[src/rtl/rwt_up_bus_splitter.sv]
// Registered one-to-N splitter for the up_* register bus: address decode, one-cycle
// block request pulses, per-channel ack timeout, decode-error completion, error counter.

module rwt_up_chan #(
  parameter int NUM_BLOCKS = 1,
  parameter int SEL_WIDTH  = 5,
  parameter int TIMEOUT    = 256
) (
  input  logic                  clk,
  input  logic                  rst_n,
  input  logic                  req,
  input  logic [SEL_WIDTH-1:0]  sel,
  input  logic [NUM_BLOCKS-1:0] blk_ack,
  output logic [NUM_BLOCKS-1:0] blk_req,
  output logic [NUM_BLOCKS-1:0] sel_oh,
  output logic                  take,
  output logic                  fin_ok,
  output logic                  fin_to,
  output logic                  fin_dec,
  output logic                  ack
);
  typedef enum logic [1:0] {IDLE, WAIT, ERR} state_t;
  localparam logic [15:0] CNT_LAST = 16'(TIMEOUT - 1);

  state_t                state, state_d;
  logic [15:0]           cnt, cnt_d;
  logic [NUM_BLOCKS-1:0] req_oh, sel_oh_d;
  logic                  hit;

  always_comb begin
    req_oh = '0;
    for (int i = 0; i < NUM_BLOCKS; i++) req_oh[i] = (32'(sel) == 32'(i));
  end

  // Only the latched block's ack counts; stray acks from others fall out here.
  assign hit = |(blk_ack & sel_oh);

  always_comb begin
    state_d  = state;
    cnt_d    = cnt;
    sel_oh_d = sel_oh;
    take     = 1'b0;
    fin_ok   = 1'b0;
    fin_to   = 1'b0;
    fin_dec  = 1'b0;
    case (state)
      IDLE: if (req) begin
        if (|req_oh) begin
          take     = 1'b1;
          sel_oh_d = req_oh;
          cnt_d    = '0;
          state_d  = WAIT;
        end else begin
          fin_dec = 1'b1;
          state_d = ERR;
        end
      end
      WAIT: begin
        if (hit) begin
          fin_ok  = 1'b1;
          state_d = IDLE;
        end else if (cnt == CNT_LAST) begin
          fin_to  = 1'b1;
          state_d = IDLE;
        end else begin
          cnt_d = cnt + 16'd1;
        end
      end
      ERR:     state_d = IDLE;
      default: state_d = IDLE;
    endcase
  end

  always_ff @(posedge clk or negedge rst_n) begin
    if (!rst_n) begin
      state   <= IDLE;
      cnt     <= '0;
      sel_oh  <= '0;
      blk_req <= '0;
      ack     <= 1'b0;
    end else begin
      state   <= state_d;
      cnt     <= cnt_d;
      sel_oh  <= sel_oh_d;
      blk_req <= take ? req_oh : '0;
      ack     <= fin_ok | fin_to | fin_dec;
    end
  end
endmodule

module rwt_up_bus_splitter #(
  parameter int          NUM_BLOCKS = 1,
  parameter int          SEL_WIDTH  = 5,
  parameter int          LOCAL_AW   = 9,
  parameter int          TIMEOUT    = 256,
  parameter logic [31:0] ERR_DATA   = 32'hDEADDEAD
) (
  input  logic                         up_clk,
  input  logic                         up_rstn,
  input  logic                         up_wreq,
  input  logic [SEL_WIDTH+LOCAL_AW-1:0] up_waddr,
  input  logic [31:0]                  up_wdata,
  output logic                         up_wack,
  input  logic                         up_rreq,
  input  logic [SEL_WIDTH+LOCAL_AW-1:0] up_raddr,
  output logic [31:0]                  up_rdata,
  output logic                         up_rack,
  output logic [NUM_BLOCKS-1:0]        blk_wreq,
  output logic [LOCAL_AW-1:0]          blk_waddr,
  output logic [31:0]                  blk_wdata,
  input  logic [NUM_BLOCKS-1:0]        blk_wack,
  output logic [NUM_BLOCKS-1:0]        blk_rreq,
  output logic [LOCAL_AW-1:0]          blk_raddr,
  input  logic [32*NUM_BLOCKS-1:0]     blk_rdata,
  input  logic [NUM_BLOCKS-1:0]        blk_rack,
  input  logic                         err_clr,
  output logic                         err_timeout,
  output logic                         err_decode,
  output logic [15:0]                  err_cnt
);
  localparam int AW = SEL_WIDTH + LOCAL_AW;

  logic [NUM_BLOCKS-1:0] w_oh, r_oh;
  logic                  w_take, w_ok, w_to, w_dec;
  logic                  r_take, r_ok, r_to, r_dec;
  logic [31:0]           rd_mux;
  logic                  to_any, dec_any;
  logic [16:0]           err_sum;
  logic [15:0]           err_cnt_q;

  rwt_up_chan #(.NUM_BLOCKS(NUM_BLOCKS), .SEL_WIDTH(SEL_WIDTH), .TIMEOUT(TIMEOUT)) u_wr (
    .clk(up_clk), .rst_n(up_rstn), .req(up_wreq), .sel(up_waddr[AW-1:LOCAL_AW]),
    .blk_ack(blk_wack), .blk_req(blk_wreq), .sel_oh(w_oh), .take(w_take),
    .fin_ok(w_ok), .fin_to(w_to), .fin_dec(w_dec), .ack(up_wack)
  );

  rwt_up_chan #(.NUM_BLOCKS(NUM_BLOCKS), .SEL_WIDTH(SEL_WIDTH), .TIMEOUT(TIMEOUT)) u_rd (
    .clk(up_clk), .rst_n(up_rstn), .req(up_rreq), .sel(up_raddr[AW-1:LOCAL_AW]),
    .blk_ack(blk_rack), .blk_req(blk_rreq), .sel_oh(r_oh), .take(r_take),
    .fin_ok(r_ok), .fin_to(r_to), .fin_dec(r_dec), .ack(up_rack)
  );

  always_comb begin
    rd_mux = '0;
    for (int i = 0; i < NUM_BLOCKS; i++)
      rd_mux = rd_mux | (blk_rdata[32*i +: 32] & {32{r_oh[i]}});
  end

  assign to_any  = w_to | r_to;
  assign dec_any = w_dec | r_dec;
  assign err_sum = {1'b0, err_cnt_q} + 17'(to_any) + 17'(dec_any);
  assign err_cnt = err_cnt_q;

  always_ff @(posedge up_clk or negedge up_rstn) begin
    if (!up_rstn) begin
      blk_waddr   <= '0;
      blk_wdata   <= '0;
      blk_raddr   <= '0;
      up_rdata    <= '0;
      err_timeout <= 1'b0;
      err_decode  <= 1'b0;
      err_cnt_q   <= '0;
    end else begin
      if (w_take) begin
        blk_waddr <= up_waddr[LOCAL_AW-1:0];
        blk_wdata <= up_wdata;
      end
      if (r_take) blk_raddr <= up_raddr[LOCAL_AW-1:0];
      if (r_ok)                up_rdata <= rd_mux;
      else if (r_to || r_dec)  up_rdata <= ERR_DATA;
      err_timeout <= to_any;
      err_decode  <= dec_any;
      // Clear wins over any error landing in the same cycle.
      if (err_clr)                     err_cnt_q <= '0;
      else if (to_any || dec_any)      err_cnt_q <= err_sum[16] ? 16'hFFFF : err_sum[15:0];
    end
  end
endmodule

[config.mk]
export PLATFORM = asap7
export DESIGN_NAME = rwt_up_bus_splitter
export DESIGN_NICKNAME = d
export VERILOG_FILES = /design/src/rtl/rwt_up_bus_splitter.sv
export SDC_FILE = /design/constraint.sdc
export NUM_CORES = 1
export LEC_CHECK = 0
export BUFFER_PORTS_ARGS = -buffer_cell BUFx2_ASAP7_75t_R
export CORE_MARGIN = 1
export CORE_UTILIZATION = 35
export CORNER = BC
export CTS_BUF_LIST = BUFx8_ASAP7_75t_R
export DETAILED_ROUTE_END_ITERATION = 16
export PLACE_DENSITY = 0.57
export SLEW_MARGIN = 20
export SYNTH_ARGS = -nofsm -noshare
export SYNTH_HDL_FRONTEND = slang
export SYNTH_SLANG_ARGS = --single-unit
[constraint.sdc]
# times in ps, capacitances in fF
create_clock -name up_clk -period 567 [get_ports up_clk]
set_input_delay 170.1 -clock up_clk [delete_from_list [all_inputs] [get_ports up_clk]]
set_output_delay 170.1 -clock up_clk [all_outputs]
set_load 10 [all_outputs]
# ---- After elaboration in Yosys (flattened, before gate mapping)
# Index checks and enable logic that the tools add are counted.
dict set report op_classes {
  n_mul 0
  eq_ne 14
  n_lt_le_gt_ge 0
  muxes 49
  n_div 0
  n_reduce_logical 16
  bitwise_logic 9
  add_sub_neg 4
  n_shift 0
}
# op count
set ops {}
lappend ops {{2-to-1 mux 16 bit} 11}
lappend ops {{2-to-1 mux 32 bit} 2}
lappend ops {{case mux 16 bit (2 select lines)} 2}
lappend ops {{adder 16 x 1 -> 16 bit (second input constant)} 2}
lappend ops {{AND 32 bit} 1}
lappend ops {{equality test 16 x 8 -> 1 bit (second input constant)} 2}
lappend ops {{2-to-1 mux 1 bit} 24}
lappend ops {{adder 16 x 1 -> 17 bit} 1}
lappend ops {{adder 17 x 1 -> 17 bit} 1}
lappend ops {{2-to-1 mux 2 bit} 8}
lappend ops {{!= test 2 bit (second input constant)} 6}
lappend ops {{zero test 5 bit} 2}
lappend ops {{AND reduction 5 bit} 2}
lappend ops {{case mux 2 bit (2 select lines)} 2}
lappend ops {{nonzero test 2 bit} 4}
lappend ops {{!= test 3 x 1 -> 1 bit (second input constant)} 2}
lappend ops {{OR 1 bit} 6}
lappend ops {{AND reduction 3 bit} 2}
lappend ops {{equality test 2 x 1 -> 1 bit (second input constant)} 2}
lappend ops {{zero test 2 bit} 2}
lappend ops {{!= test 2 x 1 -> 1 bit (second input constant)} 2}
lappend ops {{AND reduction 2 bit} 2}
lappend ops {{AND 1 bit} 2}
lappend ops {{logical OR 1 bit} 2}
dict set report word_totals {
  ram_bits 0
  word_cells 109
  out_inout_bits 104
  latch_bits 0
  n_memories 0
  rom_bits 0
  in_bits 99
  regBits 142
}

# ---- Depth between registers and ports, before layout
# Gate-level depths: netlist of run 1.
dict set report logic_depth {
  depth_word 10
  depth_mapped 15
  ltp_nobuf 11
}

# ---- Hierarchy
# Synthesis of run 1 repeated with hierarchy kept, for this count alone.
dict set report hier_totals {
  hier_cells 706
  area_unflattened_um2 104.349
}
# mod seq_area_each_um2 cells_each instances area_each_um2
set by_module_without_submodules {}
lappend by_module_without_submodules {rwt_up_bus_splitter 37.908 453 1 66.660}
lappend by_module_without_submodules {{rwt_up_chan at u_wr} 7.961 132 1 19.129}
lappend by_module_without_submodules {{rwt_up_chan at u_rd} 7.961 121 1 18.560}

# ---- Least setup slack after synthesis of run 1
# Ideal clock, no wire load.
dict set report synth_path {
  path_type {input -> register}
  start {input port blk_wack}
  end {register err_cnt_q[12] (netlist: err_cnt[12])}
  n_path_buf 3
  setup_ps 5.6
  required_ps 561.4
  arrival_ps 457.7
  stages 14
  path_slack_ps 103.7
  cell_sequence {INVx1 OA211x2 BUFx2 NAND3x1 AND2x2 BUFx6f INVx1 FAx1 OR5x1 BUFx6f OR4x2 OR2x2 AO33x2 OR3x2}
}
dict set report synth_between {
  elab_chain_cells 9
  elab_cells_between_ends 11
  classes_between {2 x add/sub; 5 x mux; 2 x bitwise; 2 x reduce/logical}
}
# element line
set synth_rtl {}
lappend synth_rtl {{start, declared} 111} ;# input logic [NUM_BLOCKS-1:0] blk_wack,
lappend synth_rtl {{AND 1 bit *} 36} ;# assign hit = |(blk_ack & sel_oh);
lappend synth_rtl {{2-to-1 mux 1 bit *} 59} ;# if (hit) begin
lappend synth_rtl {{2-to-1 mux 1 bit *} 46} ;# case (state)
lappend synth_rtl {{OR 1 bit *} 149} ;# assign to_any = w_to | r_to;
lappend synth_rtl {{named net to_any} 127} ;# logic to_any, dec_any;
lappend synth_rtl {{adder 16 x 1 -> 17 bit} 151} ;# assign err_sum = {1'b0, err_cnt_q} + 17'(to_any) + 17'(dec_any);
lappend synth_rtl {{adder 17 x 1 -> 17 bit} 151}
lappend synth_rtl {{2-to-1 mux 16 bit (2 in series)} 175} ;# else if (to_any || dec_any) err_cnt_q <= err_sum[16] ? 16'hFFFF : err_sum[15:0];
lappend synth_rtl {{2-to-1 mux 16 bit} 174} ;# if (err_clr) err_cnt_q <= '0;
lappend synth_rtl {{end signal, assigned} 175}
lappend synth_rtl {{end, declared} 129} ;# logic [15:0] err_cnt_q;
# Mark *: on every way through the listed nets, which the timed path passes. The rest lies on a longest branch. The select of a mux whose other input is x is not followed.
# A chain may end at the register's enable or synchronous reset.

# ---- Worst setup path in the final report of run 1
dict set report layout_path {
  start {input port up_raddr[10]}
  end {register err_cnt_q[12] (netlist: err_cnt[12])}
}
dict set report layout_between {
  elab_chain_cells 9
  elab_cells_between_ends 11
  classes_between {1 x add/sub; 6 x mux; 1 x bitwise; 3 x reduce/logical}
}
# element line
set layout_rtl {}
lappend layout_rtl {{start, declared} 105} ;# input logic [SEL_WIDTH+LOCAL_AW-1:0] up_raddr,
lappend layout_rtl {{zero test 5 bit *} 32} ;# for (int i = 0; i < NUM_BLOCKS; i++) req_oh[i] = (32'(sel) == 32'(i));
lappend layout_rtl {{2-to-1 mux 1 bit *} 48} ;# if (|req_oh) begin
lappend layout_rtl {{2-to-1 mux 1 bit *} 47} ;# IDLE: if (req) begin
lappend layout_rtl {{2-to-1 mux 1 bit *} 46}
lappend layout_rtl {{OR 1 bit *} 150} ;# assign dec_any = w_dec | r_dec;
lappend layout_rtl {{adder 17 x 1 -> 17 bit} 151}
lappend layout_rtl {{2-to-1 mux 16 bit (2 in series)} 175}
lappend layout_rtl {{2-to-1 mux 16 bit} 174}
# Every way passes the cells marked *; elsewhere a longest branch is shown, timed or not. The select of a mux whose other input is x is not followed.

==> summary.txt, run 1 <==
Outcome
  • Outcome: finished, final reports clean

Route
  • DRC Markers: 0
  • Via count: 7817
  • Via density: 6.51
  • Routed Wire Length: 2340 µm
  • DR WL/cell: 1.95 µm
  • ANT nets after route: 0
  • Starting DRT DRC Count: 226
  • DRT Pass-1 Iters: 6

Synthesis
  • Synthesized-area fraction occupied by adder cells: 0.194%
  • Post-Syn Instances: 733
  • XOR/XNOR Fraction of Synth Area: 0.152%
  • Distinct cell type count after synthesis: 43
  • Syn avg cell area: 0.143 µm²
  • Simple-Gate Fraction of Synth Area: 17.6%
  • Sequential share of the synthesized area: 51.2%
  • Ys Warns: 1
  • Largest family of logic cells by synthesized area: compound AO/OA/AOI/OAI gates
  • Compound-Gate Fraction of Synth Area: 20.7%
  • Register bit count reported by yosys: 142
  • Cell area after synthesis: 105 µm²

Setup path
  • RR Startpoint: u_rd.cnt[0]
  • Crit-path max FO: 12
  • Max incr delay on CP: 58 ps
  • CP Launch Point: up_raddr[10]
  • Critical path cell sequence: BUFx2 -> OR5x1 -> AND3x1 -> NOR2x2 -> INVx2 -> FAx1 -> OR5x1 -> OR4x2 -> OR2x2 -> AO33x2 -> OR3x2
  • CP Launch Type: input pin
  • CP required: 609 ps
  • Worst Setup End Kind: register
  • CP Class: in2reg
  • Worst path arrival time: 495 ps
  • CP max stage cell: OR5x1
  • CP most frequent cell: OR5x1

GRT
  • First-pass GRT wire length: 3690 µm
  • Largest net degree at the start of global routing: 107
  • GRT Util Overall: 7.72%
  • GR peak layer: M2
  • Remaining Overflow, GRT: 0
  • M2 GRT Util: 16.7%
  • GR Util M4: 2.29%
  • M3 Use GR: 15.0%
  • Vias in the first global route: 7408

Clocking
  • CTS Buf Count: 17
  • Post-CTS sizing: 0
  • Max Buffers Root-to-Sink: 2
  • Depth of the CTS H-tree: 4
  • CTS tree: built
  • Clk sinks: 142
  • Post-CTS setup buffer count: 0
  • Clock slew seen by the registers of the worst setup and hold paths: 12 ps
  • Clk Latency, worst-skew pair: 49 ps
  • Root buffer cell: BUFx8
  • CTS Hold Bufs: 0

Timing
  • RSZ-0062 raised after global routing: no
  • Worst-Margin Slew: 227 ps
  • Worst slew margin: 29.1%
  • Worst clock skew: 4.03 ps
  • Final setup fails: 0
  • Final min period: 453 ps
  • Max-slew violation count: 0
  • Setup TNS: 0 ps
  • Final Hold Viols: 0
  • Fmax: 2210 MHz
  • Tcrit/Tclk final: 79.9%

Power and ir drop
  • VDD IR max: 2.00 mV
  • Pwr/cell area: 7250 nW/µm²
  • Leakage: 0.0649 µW

Cells and area
  • Final net count: 1162
  • Fillers: 1656
  • Ratio of cells with drive above 1 in the final layout: 31.0%
  • Synth-to-layout area growth: 25.3%
  • Number of diodes: 0
  • Post-route cell area: 132 µm²

Placement
  • DP HPWL: 1690 µm
  • GPL Wtd Cong: 0.555
  • Placement Cell Area: 127 µm²
  • Number of buffers added on ports: 202

Floorplan
  • Initial Utilization: 35.8%
  • Die Y: 19.3 µm
  • Row cnt: 63
  • # IOs: 203
  • Die area: 374 µm²
  • Core footprint: 294 µm²
  • Die W: 19.3 µm

Hold path
  • HP Class: reg2reg
  • Min-delay src: up_rdata[26]

Flow run
  • Number of max-cap violations: 0
## state kept, by name, indices dropped and copies added (netlist names)
name,count
blk_raddr,9
u_wr.ack,1
err_cnt,16
u_wr.blk_req,1
u_rd.blk_req,1
u_wr.state,2
err_decode,1
u_rd.state,2
u_rd.cnt,16
u_wr.sel_oh,1
u_wr.cnt,16
up_rdata,32
u_rd.sel_oh,1
u_rd.ack,1
blk_waddr,9
err_timeout,1
blk_wdata,32
## power by group
| part | internal [µW] | switching [µW] | leakage (µW) |
|---|---|---|---|
| logic | 92.3 | 182 | 0.0456 |
| clock network | 157 | 156 | 0.00355 |
| registers | 335 | 33.0 | 0.0157 |
## final timing paths
kind	endpoint	slack, ps	cells past startpoint
min in group asynchronous	blk_waddr[7]	125	1
max in group asynchronous	u_rd.cnt[13]	304	3
worst min register to register	up_rdata[26]	39	1
worst max register to register	err_cnt[12]	132	11
worst min-delay path	up_rdata[26]	39	1
worst max-delay path	err_cnt[12]	114	11
## per-stage QoR
| step | hold slack, ps | utilization, % | total power, µW | setup WS [ps] | instances |
|---|---|---|---|---|---|
| after floorplan | 37.2 | - | 584 | 104 | 874 |
| after global placement | 38.0 | 43.2 | 648 | 72.2 | 1167 |
| after detailed placement | 38.4 | 43.2 | 649 | 68.4 | 1168 |
| after global routing | 39.0 | 44.8 | 986 | 106 | 1201 |
| after CTS | 38.6 | 44.7 | 963 | 119 | 1200 |
| final | 38.6 | 44.8 | 955 | 114 | 1201 |
## layout make-up
class / instances / area (µm²) / share of cell area, %
flip-flops and latches: 142 / 53.8 / 40.8
multi-input cells: 385 / 40.6 / 30.8
repair buffers: 210 / 15.8 / 12.0
inverters: 164 / 7.20 / 5.46
tie cells: 142 / 6.21 / 4.71
well taps: 126 / 3.67 / 2.79
clock buffers: 18 / 3.15 / 2.39
clock inverters: 14 / 1.34 / 1.02
## synth_stat cells
library cell	n	area, µm²
AO22x1	10	1.31
INVx2	2	0.117
OR2x2	19	1.66
NAND3x1	3	0.481
AO211x2	1	0.233
DFFASRHQNx1	142	53.8
AOI22x1	22	3.21
AND2x4	1	0.146
OR5x1	6	0.700
OR3x4	3	0.394
AND5x1	2	0.233
NOR3x1	3	0.481
BUFx3	4	0.350
OA22x2	1	0.146
TIEHIx1	1	0.0437
NAND2x1	10	0.875
AOI21x1	9	1.05
OR3x1	19	1.66
OA31x2	4	0.875
OR4x1	10	1.02
INVx1	162	7.09
AO32x1	3	0.350
AO222x2	3	0.525
OA211x2	16	1.87
OR3x2	2	0.204
OR2x6	1	0.175
AO33x2	1	0.146
BUFx6f	6	0.875
AND2x2	22	1.92
AND3x1	58	5.07
XNOR2x2	1	0.160
AOI211x1	5	0.875
AO221x1	3	0.437
NOR2x1	20	1.75
OAI21x1	12	1.40
OA21x2	14	1.43
BUFx2	31	2.26
NOR2x2	1	0.146
AOI221x1	5	1.02
FAx1	1	0.204
OR4x2	1	0.117
AND4x1	14	1.43
AO21x1	79	6.91
## logic make-up after synthesis
logic type / after synthesis
flip-flops: 142
adder cells (fa/ha/maj): 1
other: 1
AO/OA/AOI/OAI: 188
buffers and inverters: 205
XOR/XNOR: 1
AND/OR/NAND/NOR: 195
## layer usage
metal | part of all wire [%] | wire length, µm | vias to the layer above
M3 | 47 | 1110 | 406
M6 | 0 | 0 | 0
M7 | 0 | 0 | -
M2 | 37 | 873 | 4268
M1 | - | - | 2961
M4 | 6.8 | 158 | 180
M5 | 8.4 | 197 | 2
## cells in the final DEF (no fill, tap or decap), types with 6 or more instances in the layout
cell,instances
OR3x1,19
AND4x1,14
NAND2x1,10
DFFASRHQNx1,142
BUFx3,6
AOI22x1,22
OAI21x1,12
OR5x1,6
INVx1,164
BUFx2,201
OR4x1,10
NOR2x1,20
TIEHIx1,142
AO21x1,79
BUFx8,18
AOI21x1,9
AND2x2,22
AO22x1,10
OA211x2,16
OR2x2,19
OA21x2,14
AND3x1,58
## critical path: cells and delay by family
kind / cells / cell delay, ps
AOI/OAI and AO/OA: 1 / 30
adders and majority gates: 1 / 32
and+or+nand+nor: 7 / 220
buffers and inverters: 2 / 36
No activity file was read; power rests on OpenSTA's default activity.
==> run 2: changes to the inputs <==
--- a/config.mk
+++ b/config.mk
@@ -5,13 +5,14 @@
 export SDC_FILE = /design/constraint.sdc
 export NUM_CORES = 1
 export LEC_CHECK = 0
+export ABC_AREA = 1
 export BUFFER_PORTS_ARGS = -buffer_cell BUFx2_ASAP7_75t_R
 export CORE_MARGIN = 1
 export CORE_UTILIZATION = 35
 export CORNER = BC
 export CTS_BUF_LIST = BUFx8_ASAP7_75t_R
 export DETAILED_ROUTE_END_ITERATION = 16
-export PLACE_DENSITY = 0.57
+export PLACE_DENSITY = 0.56
 export SLEW_MARGIN = 20
 export SYNTH_ARGS = -nofsm -noshare
 export SYNTH_HDL_FRONTEND = slang
==> constraint.sdc (replaced) <==
# times in ps, capacitances in fF
create_clock -name up_clk -period 460 [get_ports up_clk]
set_input_delay 138 -clock up_clk [delete_from_list [all_inputs] [get_ports up_clk]]
set_output_delay 138 -clock up_clk [all_outputs]
set_load 10 [all_outputs]
==> run 2 against run 1 <==
  * Sequential power rose by 29%
  * Non-clock buffer count is 3 lower
  * Setup slack lost 13 ps
  * Sequential share of layout area fell by 1.2 points
  * Hold slack worse by 0.60 ps
  * Critical path type unchanged
  * Largest cell class unchanged
  * Largest power group unchanged
==> summary.txt, run 2 <==
Outcome
  • Outcome: finished, final reports clean

Cells and area
  • Number of diodes: 0
  • Final net count: 1213
  • Util after Layout: 43.9%
  • Synth-to-layout area growth: 24.8%
  • Commonest cells after routing, fill and taps aside: 201 x BUFx2, 173 x INVx1, 142 x DFFASRHQNx1, 142 x TIEHIx1, 85 x NOR2x1
  • Largest registers: blk_wdata: 32 flops, up_rdata: 32 flops
  • Commonest non-fill, non-tap cell in the layout: BUFx2
  • Ratio of cells with drive above 1 in the final layout: 27.3%
  • Final std cells w/o fill: 1256

Clocking
  • CTS tree: built
  • Clock slew seen by the registers of the worst setup and hold paths: 14 ps
  • Post-CTS sizing: 0
  • Clk Latency, worst-skew pair: 49 ps
  • Clk sinks: 142
  • Depth of the CTS H-tree: 4
  • CTS Hold Bufs: 0
  • Max Buffers Root-to-Sink: 2
  • Root buffer cell: BUFx8
  • Post-CTS setup buffer count: 0
  • CTS Buf Count: 17

GRT
  • GR Util M4: 1.79%
  • First-pass GRT wire length: 3600 µm
  • M2 GRT Util: 15.5%
  • M3 Use GR: 14.6%
  • Largest net degree at the start of global routing: 73
  • GR peak layer: M2
  • Vias in the first global route: 7187
  • GRT Util Overall: 7.32%
  • Remaining Overflow, GRT: 0

Floorplan
  • # IOs: 203
  • Core footprint: 309 µm²
  • Die Y: 19.6 µm
  • Initial Utilization: 35.2%
  • Die area: 385 µm²
  • Die W: 19.6 µm
  • Row cnt: 65

Setup path
  • Worst Setup End Kind: register
  • CP required: 493 ps
  • Worst path arrival time: 392 ps
  • CP Launch Type: input pin
  • Crit-path max FO: 6
  • CP Class: in2reg

Power and ir drop
  • Leakage: 0.0744 µW
  • Pwr/cell area: 8810 nW/µm²
  • Combinational power share: 27.5%
  • Switch Pwr: 451 µW
  • Sequential share of power: 39.6%
  • Sw Share: 37.7%
  • Clk pwr share: 32.8%
  • Internal power: 745 µW
  • VDD IR max: 2.62 mV

Route
  • Starting DRT DRC Count: 223
  • Routed Wire Length: 2270 µm
  • DR WL/cell: 1.81 µm
  • M4 wire length: 124 µm
  • Via count: 7604
  • Via density: 6.05
  • DRC Markers: 0
  • WL M2: 839 µm
  • M3 routed WL: 1100 µm
  • DRT Pass-1 Iters: 2
  • ANT nets after route: 0

Synthesis
  • Dominant cells by area after synthesis: DFFASRHQNx1 49%, INVx1 6.9%, NOR2x1 6.8%, OAI21x1 5.9%, AO21x1 5.9%
  • Cell area after synthesis: 109 µm²
  • Synth area leader: DFFASRHQNx1
  • Commonest cells post-synth: 172 x INVx1, 142 x DFFASRHQNx1, 85 x NOR2x1, 73 x AO21x1, 55 x OAI21x1
  • Most common cell in the netlist: INVx1
  • Register bit count reported by yosys: 142
  • Ys Warns: 1
  • Ys flop type: DFFASRHQNx1
  • Post-Syn Instances: 778
  • Sequential share of the synthesized area: 49.5%
  • Syn avg cell area: 0.140 µm²
  • Asr flop ratio synth: 100%
  • Top cell type's share of synthesized area: 49.5%
  • Distinct cell type count after synthesis: 34

Placement
  • Number of buffers added on ports: 202
  • GPL Wtd Cong: 0.542
  • Place WS: 52.3 ps
  • Cells after DPL: 1224
  • DP HPWL: 1700 µm

Hold path
  • HP Class: reg2reg

Timing
  • Worst-Margin Slew: 247 ps
  • Fin Hold WS: 38.0 ps
  • Fmax: 2790 MHz
  • Tcrit/Tclk final: 77.9%
  • Final setup fails: 0
  • Final Hold Viols: 0
  • Final min period: 358 ps
  • Final Worst Setup Slack: 102 ps
  • Setup TNS: 0 ps
  • Worst slew margin: 22.8%
  • RSZ-0062 raised after global routing: no
  • Worst clock skew: 3.72 ps
  • Max-slew violation count: 0

Flow run
  • Number of max-cap violations: 0
[run 2: cell count changes in the layout (fill, tap and decap cells not counted), sizes merged, moves of 10 or more]
| cell | previous run | this run |
|---|---|---|
| AND3 | 58 | 23 |
| AOI21 | 9 | 19 |
| INV | 177 | 187 |
| NAND2 | 10 | 50 |
| NAND3 | 3 | 20 |
| NOR2 | 21 | 90 |
| OA211 | 16 | 0 |
| OAI21 | 12 | 55 |
| OR2 | 20 | 4 |
| OR3 | 24 | 2 |
[run 2: cells by family (layout without fill, tap and decap cells)]
kind of cell               count (synthesis)  in the layout  share of synthesized area [%]
and+or+nand+nor                          227            227                           20.5
buffers and inverters                    206            413                           9.56
AOI/OAI and AO/OA                        194            194                           19.2
DFF                                      142            142                           49.5
xor gates and xnor gates                   7              7                           1.03
adders and majority gates                  1              1                          0.188
other                                      1            142                         0.0402
[run 2: worst paths after layout]
path	slack, ps	from	to	cells after the start
max	102	blk_wack	err_cnt[12]	12
min	38	blk_raddr[0]	blk_raddr[0]	1
max reg2reg	118	u_rd.state[1]	up_rdata[28]	7
min reg2reg	38	blk_raddr[0]	blk_raddr[0]	1
max in group asynchronous	263	up_rstn	u_wr.sel_oh	2
min in group asynchronous	101	up_rstn	blk_wdata[30]	1
[run 2: area by class of cell]
cell class | count | area [µm²]
Tap cell | 130 | 3.79
Inverter | 174 | 7.64
Timing Repair Buffer | 207 | 15.4
Fill cell | 1656 | 173
Tie cell | 142 | 6.21
Sequential cell | 142 | 53.8
Multi-Input combinational cell | 429 | 44.5
Clock inverter | 13 | 1.06
Clock buffer | 19 | 3.32
[run 2: power groups by stage]
stage | registers [µW] | clock network [µW] | logic (µW)
global placement | 482 | 0 | 331
CTS | 474 | 403 | 332
detailed placement | 483 | 0 | 331
finish | 474 | 393 | 330
floorplan | 476 | 0 | 253
global route | 477 | 415 | 342
[run 2: worst max-delay path, stage by stage]
cell and delay (ps):
BUFx2 11, INVx1 10, OA21x2 20, AND3x1 23, AO21x1 20, FAx1 30, NOR2x1 23, AND3x1 31
AND3x1 38, NAND3x1 14, AO21x1 20, AOI21x1 9
[run 2: through the flow]
stage          power [µW]  area, µm²
2_1_floorplan         729        115
3_3_place_gp          813        131
3_5_place_dp          814        131
4_1_cts              1210        136
5_1_grt              1230        136
6_report             1200        136
[run 2: layer usage]
metal	share of wire, %	up-vias
M1	-	2950
M5	9.3	4
M2	37	4105
M4	5.5	190
M7	0	-
M3	48	351
M6	0	4
==> run 3: changes to the inputs <==
--- a/config.mk
+++ b/config.mk
@@ -5,14 +5,14 @@
 export SDC_FILE = /design/constraint.sdc
 export NUM_CORES = 1
 export LEC_CHECK = 0
-export ABC_AREA = 1
+export ABC_AREA = 0
 export BUFFER_PORTS_ARGS = -buffer_cell BUFx2_ASAP7_75t_R
 export CORE_MARGIN = 1
 export CORE_UTILIZATION = 35
 export CORNER = BC
 export CTS_BUF_LIST = BUFx8_ASAP7_75t_R
 export DETAILED_ROUTE_END_ITERATION = 16
-export PLACE_DENSITY = 0.56
+export PLACE_DENSITY = 0.59
 export SLEW_MARGIN = 20
 export SYNTH_ARGS = -nofsm -noshare
 export SYNTH_HDL_FRONTEND = slang
==> constraint.sdc (replaced) <==
# times in ps, capacitances in fF
create_clock -name up_clk -period 300 [get_ports up_clk]
set_input_delay 90 -clock up_clk [delete_from_list [all_inputs] [get_ports up_clk]]
set_output_delay 90 -clock up_clk [all_outputs]
set_load 10 [all_outputs]
==> run 3 against run 2 <==
  * The run now ends with setup timing unresolved
  * Non-clock buffer count grew 79
  * Core utilization grew 3.2 points
  * Register-to-register slack lost 140 ps
  * Sequential share of layout area shrank 0.83 points
  * Wire length grew 10%
  * Cell count grew 1.7%
  * Via count grew 9.4%
  * Critical path type is now reg2reg
==> summary.txt, run 3 (synthesized netlist as in run 1, its figures left out) <==
Timing
  • Final setup fails: 16
  • Worst slew margin: 50.4%
  • Final Worst Setup Slack: -21.1 ps
  • Fmax: 3110 MHz
  • Worst-Margin Slew: 159 ps
  • Final min period: 321 ps
  • Worst clock skew: 3.96 ps
  • Tcrit/Tclk final: 107%
  • Max-slew violation count: 0
  • Final Hold Viols: 0
  • Fin Hold WS: 38.5 ps
  • RSZ-0062 raised after global routing: yes

Placement
  • Number of buffers added on ports: 202
  • DP HPWL: 1860 µm
  • Place WS: -41.0 ps
  • GPL Wtd Cong: 0.569

Cells and area
  • Largest registers: blk_wdata: 32 flops, up_rdata: 32 flops
  • Commonest cells after routing, fill and taps aside: 201 x BUFx2, 161 x INVx1, 142 x DFFASRHQNx1, 142 x TIEHIx1, 80 x BUFx3
  • Ratio of cells with drive above 1 in the final layout: 36.1%
  • Synth-to-layout area growth: 31.8%
  • Number of diodes: 0
  • Sequential Area: 53.8 µm²
  • Fillers: 1613
  • Commonest non-fill, non-tap cell in the layout: BUFx2
  • Multi-input combinational cell area: 40.9 µm²
  • Util after Layout: 47.2%
  • Final net count: 1238

GRT
  • M2 GRT Util: 17.6%
  • GR Util M4: 2.45%
  • GR peak layer: M2
  • Largest net degree at the start of global routing: 45
  • GRT Util Overall: 8.26%
  • Vias in the first global route: 7921
  • First-pass GRT wire length: 3920 µm
  • M3 Use GR: 16.3%
  • Remaining Overflow, GRT: 0

Clocking
  • Root buffer cell: BUFx8
  • CTS Buf Count: 17
  • CTS Hold Bufs: 0
  • Depth of the CTS H-tree: 4
  • Clk sinks: 142
  • Clock slew seen by the registers of the worst setup and hold paths: 14 ps
  • Max Buffers Root-to-Sink: 2
  • Clk Latency, worst-skew pair: 49 ps
  • CTS tree: built

Floorplan
  • Die area: 374 µm²
  • Row cnt: 63
  • Die W: 19.3 µm
  • Core footprint: 294 µm²
  • Initial Utilization: 35.8%
  • # IOs: 203
  • Die Y: 19.3 µm

Power and ir drop
  • Pwr/cell area: 13400 nW/µm²
  • Total power: 1860 µW
  • Leakage: 0.0739 µW
  • VDD IR max: 4.19 mV

Setup path
  • Crit-path max FO: 4
  • Worst Setup End Kind: register
  • Max incr delay on CP: 43 ps
  • CP Launch Type: register
  • CP Class: reg2reg
  • CP max stage cell: DFFASRHQNx1
  • Worst path arrival time: 354 ps
  • CP required: 333 ps
  • Critical path cell sequence: OR5x1 -> OR2x6 -> OR3x1 -> AND2x4 -> INVx4 -> FAx1 -> OR5x1 -> BUFx3 -> NOR3x1 -> AND4x2 -> BUFx3 -> OAI21x1 -> AOI221x1

Route
  • DRC Markers: 0
  • Routed Wire Length: 2510 µm
  • Starting DRT DRC Count: 195
  • DR WL/cell: 1.96 µm
  • Via density: 6.51
  • Via count: 8318
  • DRT Pass-1 Iters: 4
  • ANT nets after route: 0

Flow run
  • Number of max-cap violations: 0

Outcome
  • Failing checks: setup timing
  • Outcome: finished with violations

Hold path
  • HP Class: reg2reg
-- run 3: changes by cell type in the layout (fill, tap and decap cells not counted), sizes merged, moves of 16 or more --
cell,previous run,this run
OR3,2,24
OA211,0,16
AND3,23,58
OAI21,55,12
OR2,4,20
NAND3,20,3
NOR2,90,21
NAND2,50,10
BUF,226,304
-- run 3: report_power, final --
| group | leakage, µW | switching [µW] | internal [µW] | total (µW) |
|---|---|---|---|---|
| combinational | 0.0546 | 382 | 219 | 601 |
| clock | 0.00352 | 296 | 294 | 590 |
| sequential | 0.0157 | 37.7 | 634 | 671 |
-- run 3: critical path, delay by kind of cell, from the launching register on --
kind | cells | cell delay, ps
and+or+nand+nor | 7 | 184
DFF | 1 | 43
buffers and inverters | 3 | 38
AOI/OAI and AO/OA | 2 | 21
adders and majority gates | 1 | 16
-- run 3: final cells by class --
cell class,count,share of cell area [%]
clock buffers,18,2.27
clock inverters,14,0.946
inverters,164,5.23
multi-input cells,385,29.5
flip-flops and latches,142,38.8
well taps,126,2.65
tie cells,142,4.48
repair buffers,286,16.1
-- run 3: path summary, 6_finish.rpt --
check / slack (ps) / from / end / cells after the start
setup / recovery: -21 / u_rd.cnt[4] / err_cnt[10] / 13
max in group asynchronous: 164 / up_rstn / blk_wdata[26] / 2
hold / removal: 39 / up_rdata[9] / up_rdata[9] / 1
setup reg to reg: -21 / u_rd.cnt[4] / err_cnt[10] / 13
hold reg to reg: 39 / up_rdata[9] / up_rdata[9] / 1
min in group asynchronous: 42 / up_rstn / blk_waddr[2] / 1
-- run 3: routing by layer --
metal  vias to the layer above  routed length, µm
M1                        3113                  -
M4                         191                178
M3                         496               1200
M5                           0                223
M7                           -                  0
M6                           0                  0
M2                        4518                901
-- run 3: repair_timing --
action,in CTS,in global routing
setup endpoints to repair,16,16
setup buffers,4,3
resized for setup,2,2
pin swaps,6,12
-- run 3: per-stage QoR --
stage | std cells | cell area (µm²) | setup TNS [ps]
detailed placement | 1238 | 133 | -443
global placement | 1238 | 133 | -406
global route | 1277 | 139 | -403
floorplan | 874 | 111 | -890
CTS | 1274 | 138 | -250
finish | 1277 | 139 | -255
